[config.mk]
export PLATFORM = asap7
export DESIGN_NAME = gpu_mem_arbiter
export DESIGN_NICKNAME = d
export VERILOG_FILES = /design/src/rtl/gpu_pkg.sv /design/src/rtl/rr_priority_pick.sv /design/src/rtl/gpu_mem_arbiter.sv
export SDC_FILE = /design/constraint.sdc
export NUM_CORES = 1
export LEC_CHECK = 0
export ABC_AREA = 1
export BUFFER_PORTS_ARGS = -buffer_cell BUFx4_ASAP7_75t_R
export CORE_MARGIN = 1
export CORE_UTILIZATION = 25
export CORNER = TC
export DETAILED_ROUTE_END_ITERATION = 10
export GPL_TIMING_DRIVEN = 1
export HOLD_SLACK_MARGIN = 8.0
export PLACE_DENSITY_LB_ADDON = 0.3
export SYNTH_ARGS = -nofsm -noshare
export SYNTH_HDL_FRONTEND = slang
export SYNTH_SLANG_ARGS = --single-unit
[constraint.sdc]
# times in ps, capacitances in fF
create_clock -name pll_clock -period 570 [get_ports pll_clock]
set_input_delay 114 -clock pll_clock [delete_from_list [all_inputs] [get_ports pll_clock]]
set_output_delay 114 -clock pll_clock [all_outputs]
set_load 0.5 [all_outputs]
[src/rtl/gpu_pkg.sv]
// Shared GPU pipeline definitions: arbiter state encoding, default bus widths
// and the framebuffer base address that all clients use.
package gpu_pkg;

  typedef enum logic [0:0] {
    ARB_IDLE = 1'b0,
    ARB_BUSY = 1'b1
  } arb_state_e;

  localparam int unsigned GPU_NUM_REQ     = 3;
  localparam int unsigned GPU_ADDR_W      = 30;
  localparam int unsigned GPU_DATA_W      = 32;
  localparam int unsigned GPU_BE_W        = 4;
  localparam int unsigned GPU_ARB_TIMEOUT = 255;

  localparam logic [GPU_ADDR_W-1:0] GPU_FB_BASE = 30'h32000000;

  function automatic int unsigned idx_width(input int unsigned n);
    return (n > 1) ? $clog2(n) : 1;
  endfunction

endpackage

[src/rtl/rr_priority_pick.sv]
// Combinational round-robin picker: one-hot grant for the first valid requester
// found searching upward from last_grant_i + 1, wrapping modulo NUM_REQ.
module rr_priority_pick
  import gpu_pkg::*;
#(
  parameter  int unsigned NUM_REQ = GPU_NUM_REQ,
  localparam int unsigned IDX_W   = idx_width(NUM_REQ)
) (
  input  logic [NUM_REQ-1:0] valid_i,
  input  logic [IDX_W-1:0]   last_grant_i,
  output logic [NUM_REQ-1:0] grant_o,
  output logic [IDX_W-1:0]   grant_idx_o
);

  logic [IDX_W-1:0] cand_s;
  logic             found_s;
  logic             hit_s;

  // Walk candidates in rotating order; the first valid one wins.
  always_comb begin
    grant_o     = '0;
    grant_idx_o = '0;
    found_s     = 1'b0;
    cand_s      = '0;
    hit_s       = 1'b0;
    for (int unsigned k = 1; k <= NUM_REQ; k++) begin
      cand_s          = IDX_W'((32'(last_grant_i) + k) % NUM_REQ);
      hit_s           = valid_i[cand_s] & ~found_s;
      grant_o[cand_s] = grant_o[cand_s] | hit_s;
      grant_idx_o     = hit_s ? cand_s : grant_idx_o;
      found_s         = found_s | hit_s;
    end
  end

endmodule

[src/rtl/gpu_mem_arbiter.sv]
// Round-robin arbiter sharing the GPU master port between pipeline clients.
// Optional acknowledge watchdog is enabled by defining GPU_ARB_ACK_TIMEOUT_EN.
module gpu_mem_arbiter
  import gpu_pkg::*;
#(
  parameter int unsigned NUM_REQ        = GPU_NUM_REQ,
  parameter int unsigned ADDR_W         = GPU_ADDR_W,
  parameter int unsigned DATA_W         = GPU_DATA_W,
  parameter int unsigned TIMEOUT_CYCLES = GPU_ARB_TIMEOUT
) (
  input  logic                    pll_clock,
  input  logic                    sys_reset,
  input  logic [NUM_REQ-1:0]      req_valid,
  output logic [NUM_REQ-1:0]      req_ready,
  input  logic [NUM_REQ-1:0]      req_write,
  input  logic [NUM_REQ*ADDR_W-1:0] req_address,
  input  logic [NUM_REQ*4-1:0]    req_byte_enable,
  input  logic [NUM_REQ*DATA_W-1:0] req_write_data,
  output logic [NUM_REQ-1:0]      rsp_valid,
  output logic [DATA_W-1:0]       rsp_read_data,
  output logic                    rsp_error,
  output logic [ADDR_W-1:0]       gpu_main_external_interface_address,
  output logic [3:0]              gpu_main_external_interface_byte_enable,
  output logic                    gpu_main_external_interface_read,
  output logic                    gpu_main_external_interface_write,
  output logic [DATA_W-1:0]       gpu_main_external_interface_write_data,
  input  logic                    gpu_main_external_interface_acknowledge,
  input  logic [DATA_W-1:0]       gpu_main_external_interface_read_data
);

  localparam int unsigned IDX_W = idx_width(NUM_REQ);

  arb_state_e         state_q;
  logic [IDX_W-1:0]   last_grant_q;
  logic [IDX_W-1:0]   owner_q;
  logic               wr_q;
  logic [ADDR_W-1:0]  addr_q;
  logic [3:0]         be_q;
  logic [DATA_W-1:0]  wdata_q;
  logic               bus_rd_q;
  logic               bus_wr_q;
  logic [NUM_REQ-1:0] rsp_valid_q;
  logic [DATA_W-1:0]  rsp_data_q;
  logic               rsp_error_q;

  logic [NUM_REQ-1:0] pick_s;
  logic [IDX_W-1:0]   pick_idx_s;
  logic               grant_en_s;
  logic               sel_wr_s;
  logic [ADDR_W-1:0]  sel_addr_s;
  logic [3:0]         sel_be_s;
  logic [DATA_W-1:0]  sel_wdata_s;

`ifdef GPU_ARB_ACK_TIMEOUT_EN
  localparam int unsigned TMR_W =
    ($clog2(TIMEOUT_CYCLES + 1) > 8) ? $clog2(TIMEOUT_CYCLES + 1) : 8;
  logic [TMR_W-1:0] timer_q;
`endif

  rr_priority_pick #(
    .NUM_REQ (NUM_REQ)
  ) u_pick (
    .valid_i      (req_valid),
    .last_grant_i (last_grant_q),
    .grant_o      (pick_s),
    .grant_idx_o  (pick_idx_s)
  );

  // Grants are offered only from IDLE and never while reset is held.
  assign grant_en_s = (state_q == ARB_IDLE) && !sys_reset;
  assign req_ready  = grant_en_s ? pick_s : '0;

  // Select the granted requester's command fields (pick_s is one-hot or zero).
  always_comb begin
    sel_wr_s    = 1'b0;
    sel_addr_s  = '0;
    sel_be_s    = '0;
    sel_wdata_s = '0;
    for (int n = 0; n < NUM_REQ; n++) begin
      sel_wr_s    = sel_wr_s | (req_write[n] & pick_s[n]);
      sel_addr_s  = sel_addr_s | (req_address[n*ADDR_W +: ADDR_W] & {ADDR_W{pick_s[n]}});
      sel_be_s    = sel_be_s | (req_byte_enable[n*4 +: 4] & {4{pick_s[n]}});
      sel_wdata_s = sel_wdata_s | (req_write_data[n*DATA_W +: DATA_W] & {DATA_W{pick_s[n]}});
    end
  end

  // Arbiter FSM with latched bus command and response registers.
  always_ff @(posedge pll_clock) begin
    if (sys_reset) begin
      state_q      <= ARB_IDLE;
      last_grant_q <= IDX_W'(NUM_REQ - 1);
      owner_q      <= '0;
      wr_q         <= 1'b0;
      addr_q       <= '0;
      be_q         <= '0;
      wdata_q      <= '0;
      bus_rd_q     <= 1'b0;
      bus_wr_q     <= 1'b0;
      rsp_valid_q  <= '0;
      rsp_data_q   <= '0;
      rsp_error_q  <= 1'b0;
`ifdef GPU_ARB_ACK_TIMEOUT_EN
      timer_q      <= '0;
`endif
    end else begin
      rsp_valid_q <= '0;
      rsp_error_q <= 1'b0;
      case (state_q)
        ARB_IDLE: begin
          if (|pick_s) begin
            wr_q         <= sel_wr_s;
            addr_q       <= sel_addr_s;
            be_q         <= sel_be_s;
            wdata_q      <= sel_wdata_s;
            owner_q      <= pick_idx_s;
            last_grant_q <= pick_idx_s;
            bus_rd_q     <= !sel_wr_s;
            bus_wr_q     <= sel_wr_s;
            state_q      <= ARB_BUSY;
`ifdef GPU_ARB_ACK_TIMEOUT_EN
            timer_q      <= TMR_W'(1);
`endif
          end
        end
        ARB_BUSY: begin
          if (gpu_main_external_interface_acknowledge) begin
            bus_rd_q             <= 1'b0;
            bus_wr_q             <= 1'b0;
            rsp_valid_q[owner_q] <= 1'b1;
            rsp_data_q           <= wr_q ? {DATA_W{1'b0}} : gpu_main_external_interface_read_data;
            state_q              <= ARB_IDLE;
          end
`ifdef GPU_ARB_ACK_TIMEOUT_EN
          // An ack on the limit cycle is handled above and takes priority.
          else if (timer_q >= TMR_W'(TIMEOUT_CYCLES)) begin
            bus_rd_q             <= 1'b0;
            bus_wr_q             <= 1'b0;
            rsp_valid_q[owner_q] <= 1'b1;
            rsp_data_q           <= '0;
            rsp_error_q          <= 1'b1;
            state_q              <= ARB_IDLE;
          end else begin
            timer_q <= timer_q + TMR_W'(1);
          end
`endif
        end
        default: begin
          bus_rd_q <= 1'b0;
          bus_wr_q <= 1'b0;
          state_q  <= ARB_IDLE;
        end
      endcase
    end
  end

  assign rsp_valid                               = rsp_valid_q;
  assign rsp_read_data                           = rsp_data_q;
  assign rsp_error                               = rsp_error_q;
  assign gpu_main_external_interface_address     = addr_q;
  assign gpu_main_external_interface_byte_enable = be_q;
  assign gpu_main_external_interface_read        = bus_rd_q;
  assign gpu_main_external_interface_write       = bus_wr_q;
  assign gpu_main_external_interface_write_data  = wdata_q;

endmodule

[asap7_excerpts/config.mk]
# Some lines of asap7/config.mk
# A value set with ?= is a default, which the design's own settings replace.
export DONT_USE_CELLS          = *x1p*_ASAP7* *xp*_ASAP7*
export DONT_USE_CELLS          += SDF* ICG*
export IO_PLACER_H             ?= M4
export IO_PLACER_V             ?= M5
export PLACE_DENSITY ?= 0.60
export MIN_ROUTING_LAYER       ?= M2
export MIN_CLK_ROUTING_LAYER   ?= M4
export MAX_ROUTING_LAYER       ?= M7
[asap7_excerpts/tech.lef]
# Some lines of asap7/lef/asap7_tech_1x_201209.lef
LAYER M2
  TYPE ROUTING ;
  DIRECTION HORIZONTAL ;
  WIDTH 0.018 ;
  PITCH 0.045 0.036 ;
END M2
LAYER M3
  TYPE ROUTING ;
  DIRECTION VERTICAL ;
  PITCH 0.036 ;
  WIDTH 0.018 ;
END M3
LAYER M4
  TYPE ROUTING ;
  DIRECTION HORIZONTAL ;
  PITCH 0.048 ;
  WIDTH 0.024 ;
END M4
LAYER M5
  TYPE ROUTING ;
  DIRECTION VERTICAL ;
  PITCH 0.048 ;
  WIDTH 0.024 ;
END M5
LAYER M6
  TYPE ROUTING ;
  DIRECTION HORIZONTAL ;
  PITCH 0.064 ;
  WIDTH 0.032 ;
END M6
LAYER M7
  TYPE ROUTING ;
  DIRECTION VERTICAL ;
  PITCH 0.064 ;
  WIDTH 0.032 ;
  TYPE ROUTING ;
  DIRECTION VERTICAL ;
END M7
# Some lines of asap7/lef/asap7sc7p5t_28_R_1x_220121a.lef
SITE asap7sc7p5t
  CLASS CORE ;
  SIZE 0.054 BY 0.270 ;
END asap7sc7p5t
[asap7_excerpts/setRC.tcl]
# Some lines of asap7/setRC.tcl
# kohm/um and fF/um, for estimates until the routed wires are extracted.
set_layer_rc -layer M2 -resistance 4.62311E-02 -capacitance 1.84542E-01
set_layer_rc -layer M3 -resistance 3.63251E-02 -capacitance 1.53955E-01
set_layer_rc -layer M4 -resistance 2.03083E-02 -capacitance 1.89434E-01
set_layer_rc -layer M5 -resistance 1.93005E-02 -capacitance 1.71593E-01
set_layer_rc -layer M6 -resistance 1.18619E-02 -capacitance 1.76146E-01
set_layer_rc -layer M7 -resistance 1.25311E-02 -capacitance 1.47030E-01
set_wire_rc -signal -resistance 3.23151E-02 -capacitance 1.73323E-01
set_wire_rc -clock -resistance 5.13971E-02 -capacitance 1.44549E-01
[asap7_excerpts/cells.lib]
/* Parts of the Liberty data used for synthesis and timing (excerpt, values as in the source).
   Cells: for some kinds of gate, the type with the most total area after synthesis of the first
   run. Some cells of the worst setup path after synthesis of the first run are included. Some of
   that path's arcs have their delay table, with only the index points near the path's slews and
   loads. The other tables are samples, cut to their first index points. All files have the units
   and conditions of the first. Other cells, attributes and tables are omitted. */
/* asap7/lib/NLDM/asap7sc7p5t_AO_RVT_TT_nldm_211120.lib.gz */
library (asap7sc7p5t_AO_RVT_TT_nldm_211120) {
  delay_model : table_lookup;
  capacitive_load_unit (1,ff);
  leakage_power_unit : "1pW";
  time_unit : "1ps";
  voltage_unit : "1V";
  input_threshold_pct_fall : 50;
  input_threshold_pct_rise : 50;
  nom_temperature : 25;
  nom_voltage : 0.7;
  output_threshold_pct_fall : 50;
  output_threshold_pct_rise : 50;
  slew_lower_threshold_pct_fall : 10;
  slew_lower_threshold_pct_rise : 10;
  slew_upper_threshold_pct_fall : 90;
  slew_upper_threshold_pct_rise : 90;
  operating_conditions (PVT_0P7V_25C) {
    process : 1;
    temperature : 25;
    voltage : 0.7;
  }
  lu_table_template (delay_template_7x7_x1) {
    variable_1 : input_net_transition;
    variable_2 : total_output_net_capacitance;
  }
  cell (AOI21x1_ASAP7_75t_R) {
    area : 0.11664;
    leakage_power () {
      value : 126.959;
    }
    pin (Y) {
      direction : output;
      function : "(!A1 * !B) + (!A2 * !B)";
      max_capacitance : 23.04;
      timing () {
        related_pin : "A2";
        timing_sense : negative_unate;
        timing_type : combinational;
        cell_fall (delay_template_7x7_x1) {
          index_1 ("10, 20, 40");
          index_2 ("1.44, 2.88, 5.76");
          values ( \
            "11.1392, 15.2868, 23.5011", \
            "13.3614, 17.7008, 25.9404", \
            "16.7794, 21.8327, 30.7354" \
          );
        }
      }
    }
    pin (A1) {
      direction : input;
      capacitance : 1.11252;
      rise_capacitance : 1.09883;
      fall_capacitance : 1.11252;
    }
    pin (A2) {
      direction : input;
      capacitance : 0.963289;
      rise_capacitance : 0.963289;
      fall_capacitance : 0.962465;
    }
    pin (B) {
      direction : input;
      capacitance : 1.13437;
      rise_capacitance : 1.13437;
      fall_capacitance : 1.1324;
    }
  }
}
/* asap7/lib/NLDM/asap7sc7p5t_INVBUF_RVT_TT_nldm_220122.lib.gz */
library (asap7sc7p5t_INVBUF_RVT_TT_nldm_211120) {
  lu_table_template (delay_template_7x7_x1) {
    variable_1 : input_net_transition;
    variable_2 : total_output_net_capacitance;
  }
  cell (BUFx4f_ASAP7_75t_R) {
    area : 0.11664;
    pin (Y) {
      direction : output;
      function : "A";
      max_capacitance : 184.32;
      timing () {
        related_pin : "A";
        timing_sense : positive_unate;
        timing_type : combinational;
        cell_rise (delay_template_7x7_x1) {
          index_1 ("10, 20, 40");
          index_2 ("5.76, 11.52");
          values ( \
            "21.4667, 27.5154", \
            "24.7324, 30.7449", \
            "29.9432, 36.0322" \
          );
        }
      }
    }
    pin (A) {
      direction : input;
      capacitance : 1.00419;
      rise_capacitance : 1.00419;
      fall_capacitance : 1.00375;
    }
  }
  cell (INVx1_ASAP7_75t_R) {
    area : 0.04374;
    leakage_power () {
      value : 51.1588;
    }
    pin (Y) {
      direction : output;
      function : "!A";
      max_capacitance : 46.08;
      timing () {
        related_pin : "A";
        timing_sense : negative_unate;
        timing_type : combinational;
        cell_rise (delay_template_7x7_x1) {
          index_1 ("5, 10, 20");
          index_2 ("2.88, 5.76, 11.52");
          values ( \
            "15.5755, 26.9756, 49.6911", \
            "17.3129, 28.738, 51.4415", \
            "21.1646, 32.4575, 55.0418" \
          );
        }
      }
    }
    pin (A) {
      direction : input;
      capacitance : 0.619928;
      rise_capacitance : 0.619928;
      fall_capacitance : 0.619647;
    }
  }
}
/* asap7/lib/NLDM/asap7sc7p5t_SEQ_RVT_TT_nldm_220123.lib */
library (asap7sc7p5t_SEQ_RVT_TT_nldm_220123) {
  power_lut_template (passive_power_template_7x1) {
    variable_1 : input_transition_time;
  }
  cell (DFFHQNx1_ASAP7_75t_R) {
    area : 0.2916;
    leakage_power () {
      value : 229.737;
    }
    pin (QN) {
      direction : output;
      function : "IQN";
      max_capacitance : 46.08;
    }
    pin (CLK) {
      direction : input;
      capacitance : 0.474736;
      rise_capacitance : 0.474467;
      fall_capacitance : 0.474736;
      internal_power () {
        when : "(!D * !QN)";
        fall_power (passive_power_template_7x1) {
          index_1 ("5, 10");
          values ( \
            "0.573837, 0.570405" \
          );
        }
      }
    }
    pin (D) {
      direction : input;
      capacitance : 0.558822;
      rise_capacitance : 0.558822;
      fall_capacitance : 0.555706;
    }
    ff (IQN,IQNN) {
      clocked_on : "CLK";
      next_state : "!D";
    }
  }
}
/* asap7/lib/NLDM/asap7sc7p5t_SIMPLE_RVT_TT_nldm_211120.lib.gz */
library (asap7sc7p5t_SIMPLE_RVT_TT_nldm_211120) {
  lu_table_template (delay_template_7x7_x1) {
    variable_1 : input_net_transition;
    variable_2 : total_output_net_capacitance;
  }
  power_lut_template (power_template_7x7_x1) {
    variable_1 : input_transition_time;
    variable_2 : total_output_net_capacitance;
  }
  cell (AND3x1_ASAP7_75t_R) {
    area : 0.08748;
    leakage_power () {
      value : 100.76;
    }
    pin (Y) {
      direction : output;
      function : "(A * B * C)";
      max_capacitance : 46.08;
      timing () {
        related_pin : "A";
        timing_sense : positive_unate;
        timing_type : combinational;
        cell_rise (delay_template_7x7_x1) {
          index_1 ("20, 40, 80");
          index_2 ("0.72, 1.44");
          values ( \
            "26.0651, 29.7847", \
            "30.938, 34.7693", \
            "37.527, 41.366" \
          );
        }
      }
    }
    pin (A) {
      direction : input;
      capacitance : 0.589755;
      rise_capacitance : 0.589102;
      fall_capacitance : 0.589755;
    }
    pin (B) {
      direction : input;
      capacitance : 0.553015;
      rise_capacitance : 0.553015;
      fall_capacitance : 0.541101;
    }
    pin (C) {
      direction : input;
      capacitance : 0.55229;
      rise_capacitance : 0.55229;
      fall_capacitance : 0.539277;
    }
  }
  cell (NAND2x1_ASAP7_75t_R) {
    area : 0.08748;
    leakage_power () {
      value : 91.2355;
    }
    pin (Y) {
      direction : output;
      function : "(!A) + (!B)";
      max_capacitance : 46.08;
      timing () {
        related_pin : "B";
        timing_sense : negative_unate;
        timing_type : combinational;
        cell_fall (delay_template_7x7_x1) {
          index_1 ("10, 20, 40");
          index_2 ("0.72, 1.44");
          values ( \
            "8.14373, 10.2745", \
            "10.2158, 13.1088", \
            "12.9037, 16.8992" \
          );
        }
      }
      internal_power () {
        related_pin : "B";
        rise_power (power_template_7x7_x1) {
          index_1 ("5, 10");
          index_2 ("0.72, 1.44, 2.88");
          values ( \
            "0.193895, 0.201608, 0.207855", \
            "0.186267, 0.19231, 0.1993" \
          );
        }
      }
    }
    pin (A) {
      direction : input;
      capacitance : 0.990183;
      rise_capacitance : 0.990183;
      fall_capacitance : 0.953971;
    }
    pin (B) {
      direction : input;
      capacitance : 0.990331;
      rise_capacitance : 0.988843;
      fall_capacitance : 0.990331;
    }
  }
  cell (NOR2x1_ASAP7_75t_R) {
    area : 0.08748;
    pin (Y) {
      direction : output;
      function : "(!A * !B)";
      max_capacitance : 46.08;
      timing () {
        related_pin : "B";
        timing_sense : negative_unate;
        timing_type : combinational;
        cell_rise (delay_template_7x7_x1) {
          index_1 ("10, 20");
          index_2 ("1.44, 2.88, 5.76");
          values ( \
            "12.7294, 18.3724, 29.6078", \
            "15.8252, 21.623, 32.8967" \
          );
        }
      }
    }
    pin (A) {
      direction : input;
      capacitance : 1.00136;
      rise_capacitance : 0.963743;
      fall_capacitance : 1.00136;
    }
    pin (B) {
      direction : input;
      capacitance : 1.01718;
      rise_capacitance : 1.01718;
      fall_capacitance : 1.01471;
    }
  }
  cell (NOR3x1_ASAP7_75t_R) {
    area : 0.16038;
    pin (Y) {
      direction : output;
      function : "(!A * !B * !C)";
      max_capacitance : 46.08;
      timing () {
        related_pin : "B";
        timing_sense : negative_unate;
        timing_type : combinational;
        cell_fall (delay_template_7x7_x1) {
          index_1 ("20, 40");
          index_2 ("1.44, 2.88");
          values ( \
            "18.0565, 22.9259", \
            "23.8804, 29.8955" \
          );
        }
      }
    }
    pin (A) {
      direction : input;
      capacitance : 1.31584;
      rise_capacitance : 1.31584;
      fall_capacitance : 1.31276;
    }
    pin (B) {
      direction : input;
      capacitance : 1.27821;
      rise_capacitance : 1.22697;
      fall_capacitance : 1.27821;
    }
    pin (C) {
      direction : input;
      capacitance : 1.2352;
      rise_capacitance : 1.17855;
      fall_capacitance : 1.2352;
    }
  }
}
# Use of the excerpt's cells after synthesis of the first run
[synth_cells_by_type]
columns = ["cell", "n", "area_um2"]
rows = [
  ["DFFHQNx1", 108, 31.493],
  ["NAND2x1", 207, 18.108],
  ["AOI21x1", 76, 8.865],
  ["AND3x1", 74, 6.474],
  ["INVx1", 116, 5.074],
  ["NOR2x1", 8, 0.700],
  ["BUFx4f", 2, 0.233],
  ["NOR3x1", 1, 0.160],
  ["types not in the excerpt (14)", 176, 16.577],
  ["total", 768, 87.684],
]

# Cell delays on the worst setup path before layout of the first run
# OpenSTA, ideal clock, no wires.
[synth_launch]
kind = "input to output"
port_arrival_ps = 114.0
[synth_arcs]
columns = ["cell", "arc", "edge_in_out", "input_transition_ps", "fanout", "load_fF", "cell_delay_ps", "out_arrival_ps"]
rows = [
  ["INVx1", "A to Y", "fall to rise", 0.0, 4, 3.37, 15.8, 129.8],
  ["NOR3x1", "B to Y", "rise to fall", 31.6, 2, 2.13, 24.1, 153.9],
  ["NOR2x1", "A to Y", "fall to rise", 25.8, 1, 0.99, 15.7, 169.6],
  ["NAND2x1", "B to Y", "rise to fall", 15.5, 1, 1.01, 10.3, 179.9],
  ["NOR2x1", "B to Y", "fall to rise", 12.1, 3, 2.89, 19.1, 199.0],
  ["AOI21x1", "A2 to Y", "rise to fall", 29.5, 2, 1.95, 16.7, 215.7],
  ["NAND2x1", "B to Y", "fall to rise", 20.5, 4, 2.80, 22.5, 238.2],
  ["BUFx6f", "A to Y", "rise to rise", 33.8, 10, 10.13, 28.9, 267.0],
  ["BUFx4f", "A to Y", "rise to rise", 19.6, 10, 9.49, 28.5, 295.5],
  ["AND3x1", "A to Y", "rise to rise", 24.8, 1, 0.50, 26.1, 321.6],
]
[synth_capture]
t_arrival_ps = 321.6
t_required_ps = 456.0
path_slack_ps = 134.4

==> out/results.env, run 1 <==
MAPPEDNETLISTAREA_SQ_UM=87.7
ROUTED_WIRE_LENGTH_PER_INSTANCE_UM=2.14
PATH_COMMON_CELL='NAND2x1'
SYNTH_NETS=1007
DIE_HEIGHT_UM=20.7
DIE-AREA_SQ_UM=430
CTS_TREE='built'
CTS-HOLD-FIX-BUFFERS=0
CRITPATHKIND='flip-flop to primary output'
R2R-START='last_grant_q[0]'
VIAS=7614
FP.DIEW_UM=20.7
LEAKAGEPOWER_nW=115
WORSTSETUPSTARTPOINTTYPE='flip-flop'
SYNTH_WARNINGS=1
NUM_ROWS=69
CTSROOTBUFFERMASTER='BUFx4'
FLOORPLAN.IO_PINS=346
FINAL.SETUP.WORST_SLACK_PS=81.9
WORSTHOLDSTART='rsp_read_data[23]'
HTREE_LEVELS=3
DETAILED_PLACE_HPWL_MM=1.94
REPORT.FINAL.SLEW_VIOL_COUNT=0
REG2REG_SETUP_SLACK_PS=139
SYNTHFLOPTYPE='DFFHQNx1'
SLEW_HEADROOM=0.274
FINAL_COMMON_CELL='BUFx4'
STATUS='completed'
TIMING.FMAX_MHz=2050
CRITICAL_PATH.STARTPOINT='last_grant_q[0]'
WORST_HOLD_SLACK_PS=62.0
TIMING_HOLD_VIOLATIONS_FINAL=0
ROUTED_WIRELENGTH_MM=2.60
DRT_PRE_ANTENNA_ITERS=4
RSZ0062_AT_GRT='false'
SYN_AVG_CELL_AREA_SQ_UM=0.114
LAYOUT.FILLER_CELLS=1800
TIMING.CRITICAL_PATH.SLOWEST_STAGE_CELL='DFFHQNx1'
FINALCRITICALPERIOD_PS=488
YS_FF_LATCH=108
CTS.SINKS=108
WL_M4_UM=324
SYNTH_ASYNC_SR_FLOP_SHARE=0
DETAIL_ROUTE.ITER0.VIOLATIONS=86
WORSTPATHREQUIRED_PS=456
M3_LENGTH_MM=1.05
FLOORPLAN.INITIALDENSITY=0.252
GLOBALROUTETOTALUTIL=0.0727
GR-TOTAL-OVERFLOW=0
CTS.CLK_SLEW.WORST_PATHS_PS=33
PLACEMENT.SETUP.WORST_SLACK_PS=131
MAXIMUM_NUMBER_OF_PINS_ON_ONE_NET_BEFORE_GLOBAL_ROUTE_REPAIR=74
CAPTURING_ELEMENT_TYPE_OF_THE_CRITICAL_PATH='primary output'
SETUP_VIOL_COUNT_FINAL=0
NUMCTSBUFFERS=9
DESIGN.CORE.AREA_SQ_UM=348
NETS=1313
FINAL_LAYOUT_SIZE_SUFFIX_GT1_FRAC=0.348
MOST-COMMON-LAYOUT-CELLS='353 x BUFx4, 207 x NAND2x1, 115 x INVx1'
SETUP-TNS-FINAL_PS=0
SYNTH_SEQUENTIAL_AREA_RATIO=0.359
VDD.IR_DROP.WORST_mV=1.55
ANT_NETS=0
GRT_PASS1_WL_MM=3.93
ROUTABILITYCONGESTION=0.544
PWR_CELL_AREA_nW_PER_UM2=5460
SYNTH_TOP_AREA_SHARE=0.359
POST_ROUTE_CLOCK_SKEW_PS=4.25
POST-SYNTH-TOP-AREA-CELL='DFFHQNx1'
AVGVIACOUNTPERCELL=6.26
WORST-SLEW-PIN-TRANSITION_PS=232
CTS.REPAIR_TIMING.SETUP_BUFFER_COUNT=0
DRC=0
WORST_EP_ARRIVAL_TIME_PS=374
SYNTH_CELL_TYPE_COUNT=22
WORST_HOLD_PATH.NUM_CELLS=2
WORST_SKEW_PAIR.LATE_LATENCY_PS=67
R2R_CELLS=11
AREA_DELTA_SYNTH_FINAL_PCT=42.7
CTS.REPAIR.RESIZED=0
MAX-CLOCK-PATH-BUFFERS=2
MAX-CAP-VIOLATIONS=0
CP_SLOWEST_STAGE_DELAY_PS=104
FIN_AREA_SQ_UM=125
GRT_PASS1_VIAS=7413
FIN_CRIT_SH=0.856
PATH_MAX_FANOUT=9
LAYOUT.AREA.SEQ_SQ_UM=31.5
MULTI_INPUT_COMB_AREA_SQ_UM=46.2
HOLDCRITPATHCLASS='flip-flop to flip-flop'
NUMPORTBUFFERS=344
N_ANTENNA_CELL=0
LENGTH_OF_ROUTED_WIRING_ON_M2_MM=1.00
SYNTH_AREA_LEADERS='DFFHQNx1 36%, NAND2x1 21%, AOI21x1 10%, AND3x1 7.4%, AO21x1 7.3%'
POST_SYNTHESIS_CELLS=768
PLACE_AREA_SQ_UM=123
CRITICAL_PATH.CELL_CHAIN='INVx3 -> NAND2x1 -> INVx1 -> OR5x1 -> NAND2x1 -> AND3x1 -> BUFx4'
-- cell type report --
type,count,area share
Multi-Input combinational cell,485,0.369
Timing Repair Buffer,351,0.287
Sequential cell,108,0.252
Inverter,118,0.0419
Tap cell,138,0.0322
Clock buffer,12,0.0134
Clock inverter,3,0.00396
Tie cell,1,0.000350
-- power by group --
group / total, mW / switching [mW] / internal, mW
clock network: 0.138 / 0.0783 / 0.0598
registers: 0.273 / 0.0155 / 0.257
logic: 0.272 / 0.132 / 0.140
total: 0.683 / 0.226 / 0.457
-- path summary, 6_finish.rpt --
path	endpoint
setup / recovery	req_ready[0]
hold / removal	rsp_read_data[23]
setup reg to reg	gpu_main_external_interface_address[1]
hold reg to reg	rsp_read_data[23]
-- sequential cells by signal (all words and copies together), names as in the netlist --
signal and count:
gpu_main_external_interface_write_data 32, rsp_read_data 32, gpu_main_external_interface_address 30, gpu_main_external_interface_byte_enable 4
rsp_valid 3, last_grant_q 2, gpu_main_external_interface_read 1, gpu_main_external_interface_write 1
owner_q 1, state_q 1, wr_q 1
-- synthesized netlist by cell type, types with 2 or more instances --
| library cell | instances |
|---|---|
| NAND2x1 | 207 |
| INVx1 | 116 |
| DFFHQNx1 | 108 |
| AOI21x1 | 76 |
| AND3x1 | 74 |
| AO21x1 | 73 |
| BUFx2 | 45 |
| AO32x1 | 32 |
| NOR2x1 | 8 |
| BUFx6f | 7 |
| NAND3x1 | 4 |
| AND2x2 | 3 |
| OR5x1 | 3 |
| BUFx3 | 2 |
| BUFx4f | 2 |
| NAND2x2 | 2 |
-- cells by family (layout without fill, tap and decap cells) --
kind of cell,count (synthesis),after routing,share of synthesized area
other,1,1,0.000499
AND/OR/NAND/NOR,304,304,0.310
AO/OA/AOI/OAI,181,181,0.216
buffers and inverters,174,484,0.113
flip-flops,108,108,0.359
-- metrics by stage --
step | instances | power, mW | util
finish | 1216 | 0.683 | 0.360
global route | 1216 | 0.712 | 0.360
CTS | 1216 | 0.692 | 0.360
detailed placement | 1201 | 0.558 | 0.353
global placement | 1201 | 0.557 | 0.353
floorplan | 768 | 0.456 | -
-- metal layers --
metal	share of wire	vias up	GRT usage
M7	0	-	0
M5	0.086	2	0.0371
M1	-	3076	-
M6	0	2	0
M2	0.38	3812	0.156
M4	0.12	192	0.0440
M3	0.40	530	0.124
-- critical path, delay by kind of cell, from the launching register on --
kind	cells	cell delay, ps
buffers and inverters	3	73
DFF	1	104
and+or+nand+nor	4	128
Power figures use the tool's default switching activity.
==> run 2: changes to the inputs <==
--- a/config.mk
+++ b/config.mk
@@ -7,6 +7,7 @@
 export LEC_CHECK = 0
 export ABC_AREA = 1
 export BUFFER_PORTS_ARGS = -buffer_cell BUFx4_ASAP7_75t_R
+export CORE_ASPECT_RATIO = 0.8
 export CORE_MARGIN = 1
 export CORE_UTILIZATION = 25
 export CORNER = TC
@@ -14,6 +15,7 @@
 export GPL_TIMING_DRIVEN = 1
 export HOLD_SLACK_MARGIN = 8.0
 export PLACE_DENSITY_LB_ADDON = 0.3
+export SLEW_MARGIN = 20
 export SYNTH_ARGS = -nofsm -noshare
 export SYNTH_HDL_FRONTEND = slang
 export SYNTH_SLANG_ARGS = --single-unit
==> constraint.sdc (replaced) <==
# times in ps, capacitances in fF
create_clock -name pll_clock -period 570 [get_ports pll_clock]
set_input_delay 114 -clock pll_clock [delete_from_list [all_inputs] [get_ports pll_clock]]
set_output_delay 114 -clock pll_clock [all_outputs]
set_load 2 [all_outputs]
==> out/results.env, run 2 (synthesis results as in run 1) <==
STATUS='completed'
POWER.SHARE.CLOCK=0.176
DETAIL_ROUTE.ITER0.VIOLATIONS=103
MAXIMUM_NUMBER_OF_PINS_ON_ONE_NET_BEFORE_GLOBAL_ROUTE_REPAIR=74
PLACEDCELLCOUNT=1184
CTS-HOLD-FIX-BUFFERS=0
TIMING_HOLD_VIOLATIONS_FINAL=0
SETUP-TNS-FINAL_PS=0
CRITICAL_PATH.TOP_DELAY_FAMILY='simple AND/OR/NAND/NOR gates'
LAYOUTNONFILLERINSTCOUNT=1200
MAX-CLOCK-PATH-BUFFERS=2
DRC=0
CRITICAL_PATH.CELL_CHAIN='INVx3 -> NAND2x1 -> INVx1 -> OR5x1 -> NAND2x1 -> AND3x1 -> BUFx4'
WL_M4_UM=427
LENGTH_OF_ROUTED_WIRING_ON_M2_MM=1.00
FP.DIEW_UM=22.9
WORST_HOLD_SLACK_PS=62.0
NUM_ROWS=61
DETAILED_PLACE_HPWL_MM=1.98
POWER.SEQUENTIAL.FRACTION=0.401
WORST-SLEW-PIN-TRANSITION_PS=237
FLOORPLAN.IO_PINS=346
LEAKAGEPOWER_nW=115
TIMING.FMAX_MHz=2040
GR-TOTAL-OVERFLOW=0
SLEW_HEADROOM=0.259
TIMING.CRITICAL_PATH.SLOWEST_STAGE_CELL='DFFHQNx1'
RSZ0062_AT_GRT='false'
MOST-COMMON-LAYOUT-CELLS='353 x BUFx4, 207 x NAND2x1, 115 x INVx1'
FINISH.UTILIZATION=0.362
AVGVIACOUNTPERCELL=6.37
GLOBALROUTETOTALUTIL=0.0730
CP_NUM_BUF_INV=3
NETS=1313
HOLDCRITPATHCLASS='flip-flop to flip-flop'
PWR_CELL_AREA_nW_PER_UM2=5470
CTSROOTBUFFERMASTER='BUFx4'
N_ANTENNA_CELL=0
FINAL_LAYOUT_SIZE_SUFFIX_GT1_FRAC=0.348
CTS.SINKS=108
ROUTED_WIRELENGTH_MM=2.64
CP_SLOWEST_STAGE_DELAY_PS=101
FIN_CRIT_SH=0.862
VIAS=7639
WORSTPATHREQUIRED_PS=456
ROUTED_WIRE_LENGTH_PER_INSTANCE_UM=2.20
ROUTABILITYCONGESTION=0.537
CRITPATHKIND='flip-flop to primary output'
CTS.REPAIR_TIMING.SETUP_BUFFER_COUNT=0
DIE-AREA_SQ_UM=430
CTS.CLK_SLEW.WORST_PATHS_PS=33
DIE_HEIGHT_UM=18.8
POST_ROUTE_CLOCK_SKEW_PS=5.65
SW_FRAC_OF_TOTAL=0.348
REG2REG_SETUP_SLACK_PS=125
COMB_POWER_SHARE=0.423
WORST_SKEW_PAIR.LATE_LATENCY_PS=70
WORST_EP_ARRIVAL_TIME_PS=377
FINAL_COMMON_CELL='BUFx4'
CTS.REPAIR.RESIZED=0
NUMCTSBUFFERS=9
FINALCRITICALPERIOD_PS=491
FINALPOWER_mW=0.680
ANT_NETS=0
MAX-CAP-VIOLATIONS=0
P_SW_mW=0.237
GRT_PASS1_VIAS=7246
CTS_TREE='built'
PATH_COMMON_CELL='NAND2x1'
DRT_PRE_ANTENNA_ITERS=4
NUMPORTBUFFERS=344
DESIGN.CORE.AREA_SQ_UM=344
CAPTURING_ELEMENT_TYPE_OF_THE_CRITICAL_PATH='primary output'
GRT_PASS1_WL_MM=3.92
WORSTSETUPSTARTPOINTTYPE='flip-flop'
SETUP_VIOL_COUNT_FINAL=0
M3_LENGTH_MM=1.02
HTREE_LEVELS=3
FLOORPLAN.INITIALDENSITY=0.255
PATH_MAX_FANOUT=9
LAYOUT.FILLER_CELLS=1738
VDD.IR_DROP.WORST_mV=1.88
INTERNAL_PORTION_OF_TOTAL_POWER_mW=0.444
AREA_DELTA_SYNTH_FINAL_PCT=42.0
REPORT.FINAL.SLEW_VIOL_COUNT=0
[run 2: worst min-delay path, delay by kind of cell, from the launching register on]
kind	cells	cell delay (ps)
AO/OA/AOI/OAI	1	19
buffers and inverters	1	9
flip-flops	1	52
[run 2: power groups by stage]
stage               clock (mW)  combinational [mW]  sequential [mW]
floorplan                    0               0.192            0.278
CTS                      0.124               0.289            0.273
detailed placement           0               0.288            0.283
global placement             0               0.288            0.283
finish                   0.120               0.288            0.273
global route             0.130               0.303            0.274
[run 2: through the flow]
| step | setup WS [ps] | area [sq um] |
|---|---|---|
| after detailed placement | 129 | 122 |
| after global routing | 62.5 | 124 |
| final | 78.7 | 124 |
| after floorplan | 127 | 87.7 |
| after global placement | 127 | 122 |
| after CTS | 77.4 | 124 |
[run 2: final timing paths]
kind | to | start | cells past startpoint
hold / removal | rsp_read_data[12] | rsp_read_data[12] | 2
setup / recovery | req_ready[0] | last_grant_q[0] | 7
hold reg to reg | rsp_read_data[12] | rsp_read_data[12] | 2
setup reg to reg | gpu_main_external_interface_address[4] | last_grant_q[0] | 11
[run 2: layout make-up]
type	count	area (sq um)	share of cell area
timing repair buffer	351	36.4	0.292
inverter	118	5.25	0.0422
sequential	108	31.5	0.253
clock buffer	12	1.31	0.0105
tap	122	3.56	0.0286
multi-input combinational	485	46.2	0.371
tie	1	0.0437	0.000351
clock inverter	3	0.248	0.00199
[run 2: metal layers]
| metal | GRT usage | share of wire |
|---|---|---|
| M5 | 0.0296 | 0.072 |
| M4 | 0.0558 | 0.16 |
| M3 | 0.118 | 0.38 |
| M6 | 0 | 0 |
| M2 | 0.160 | 0.38 |
| M7 | 0 | 0.00038 |
==> run 3: changes to the inputs <==
==> constraint.sdc (replaced) <==
# times in ps, capacitances in fF
create_clock -name pll_clock -period 490 [get_ports pll_clock]
set_input_delay 98 -clock pll_clock [delete_from_list [all_inputs] [get_ports pll_clock]]
set_output_delay 98 -clock pll_clock [all_outputs]
set_load 2 [all_outputs]
==> out/results.env, run 3 (synthesis results as in run 1) <==
SETUP-TNS-FINAL_PS=0
TIMING.FMAX_MHz=2190
WORST_SKEW_PAIR.LATE_LATENCY_PS=70
CRITICAL_PATH.STARTPOINT='last_grant_q[1]'
SLEW_HEADROOM=0.153
GRT_PASS1_WL_MM=3.94
PWR_CELL_AREA_nW_PER_UM2=6590
GLOBALROUTETOTALUTIL=0.0732
FINAL_COMMON_CELL='BUFx4'
ROUTED_WIRE_LENGTH_PER_INSTANCE_UM=2.20
RSZ0062_AT_GRT='false'
FP.DIEW_UM=22.9
POST_ROUTE_CLOCK_SKEW_PS=5.27
ROUTED_WIRELENGTH_MM=2.64
HOLDCRITPATHCLASS='input pin to flip-flop'
MOST-COMMON-LAYOUT-CELLS='353 x BUFx4, 207 x NAND2x1, 115 x INVx1'
NUM_ROWS=61
MAXIMUM_NUMBER_OF_PINS_ON_ONE_NET_BEFORE_GLOBAL_ROUTE_REPAIR=74
FLOORPLAN.INITIALDENSITY=0.255
DETAIL_ROUTE.ITER0.VIOLATIONS=150
CTS.CLK_SLEW.WORST_PATHS_PS=32
STATUS='completed'
ANT_NETS=0
AVGVIACOUNTPERCELL=6.37
R2R_CELLS=12
WORST_HOLD_SLACK_PS=56.1
DESIGN.CORE.AREA_SQ_UM=344
FIN_CRIT_SH=0.932
FLOORPLAN.IO_PINS=346
WORST-SLEW-PIN-TRANSITION_PS=271
AREA_DELTA_SYNTH_FINAL_PCT=42.9
LAYOUTNONFILLERINSTCOUNT=1203
FINAL.SETUP.WORST_SLACK_PS=33.4
CTS_TREE='built'
LAYOUT.AREA.SEQ_SQ_UM=31.5
WORSTSETUPSTARTPOINTTYPE='flip-flop'
TIMING.CRITICAL_PATH.SLOWEST_STAGE_CELL='DFFHQNx1'
LEAKAGEPOWER_nW=116
CTSROOTBUFFERMASTER='BUFx4'
CRITICAL_PATH.TOP_DELAY_FAMILY='simple AND/OR/NAND/NOR gates'
DRC=0
WORSTPATHREQUIRED_PS=392
FINAL_LAYOUT_SIZE_SUFFIX_GT1_FRAC=0.351
FINALPOWER_mW=0.826
N_ANTENNA_CELL=0
GR-TOTAL-OVERFLOW=0
VDD.IR_DROP.WORST_mV=1.83
LAYOUT.FILLER_CELLS=1719
DIE_HEIGHT_UM=18.8
R2R-START='last_grant_q[1]'
PLACEMENT.SETUP.WORST_SLACK_PS=72.0
REPORT.FINAL.SLEW_VIOL_COUNT=0
VIAS=7669
NETS=1315
WORSTHOLDSTART='gpu_main_external_interface_read_data[0]'
NUMCTSBUFFERS=9
CP_NUM_BUF_INV=2
FINALCRITICALPERIOD_PS=457
CRITPATHKIND='flip-flop to primary output'
DETAILED_PLACE_HPWL_MM=1.99
DRT_PRE_ANTENNA_ITERS=4
WORST_EP_ARRIVAL_TIME_PS=359
DIE-AREA_SQ_UM=430
PLACEDCELLCOUNT=1186
ROUTABILITYCONGESTION=0.527
WORST_HOLD_PATH.NUM_CELLS=2
NUMPORTBUFFERS=344
MAX-CAP-VIOLATIONS=0
TIMING_HOLD_VIOLATIONS_FINAL=0
CAPTURING_ELEMENT_TYPE_OF_THE_CRITICAL_PATH='primary output'
PATH_MAX_FANOUT=6
SETUP_VIOL_COUNT_FINAL=0
MAX-CLOCK-PATH-BUFFERS=2
GRT_PASS1_VIAS=7325
CTS.SINKS=108
CP_SLOWEST_STAGE_DELAY_PS=84
HTREE_LEVELS=3
MULTI_INPUT_COMB_AREA_SQ_UM=46.2
CP.DEPTH=10
CRITICAL_PATH.CELL_CHAIN='INVx4 -> NAND2x2 -> NOR2x2 -> NOR2x1 -> NAND2x1 -> NOR2x1 -> AOI21x1 -> NAND2x2 -> AND3x1 -> BUFx4'
## run 3: path summary, 6_finish.rpt
path                                                 to  slack [ps]
min                                    rsp_read_data[0]          56
max reg2reg  gpu_main_external_interface_byte_enable[2]          62
min reg2reg                           rsp_read_data[12]          62
max                                        req_ready[2]          33
## run 3: through the flow
stage / cell area, sq um / utilization
detailed placement: 123 / 0.356
floorplan: 87.7 / -
global route: 125 / 0.364
CTS: 125 / 0.363
global placement: 123 / 0.356
finish: 125 / 0.364
## run 3: power by group
part | switching [mW] | internal [mW]
sequential | 0.0182 | 0.299
clock | 0.0919 | 0.0808
combinational | 0.168 | 0.167
## run 3: what timing repair did
action,in CTS,in global routing
resized for setup,0,1
hold buffers,0,0
setup endpoints to repair,0,1
setup buffers,0,0
## run 3: worst register-to-register path, stage delays in order (launching register included)
cell and delay (ps):
DFFHQNx1 82, INVx4 27, NAND2x2 19, NOR2x2 17, NOR2x1 13, NAND2x1 15
NOR2x1 20, AOI21x1 17, NAND2x1 15, BUFx6f 35, NAND2x1 122, AND3x1 34
AOI21x1 10
## run 3: per-layer routing
metal | routed length [um] | up-vias | part of all wire | global-route usage
M7 | 0 | - | 0 | 0
M2 | 1020 | 3857 | 0.39 | 0.161
M4 | 399 | 200 | 0.15 | 0.0537
M3 | 1030 | 529 | 0.39 | 0.119
M5 | 195 | 2 | 0.074 | 0.0305
M6 | 0 | 0 | 0 | 0
M1 | - | 3081 | - | -
## run 3: area by class of cell
cell class | count | area share
tie | 1 | 0.000349
inverter | 118 | 0.0419
multi-input combinational | 485 | 0.369
sequential | 108 | 0.251
timing repair buffer | 353 | 0.292
clock inverter | 2 | 0.00175
tap | 122 | 0.0284
clock buffer | 14 | 0.0159
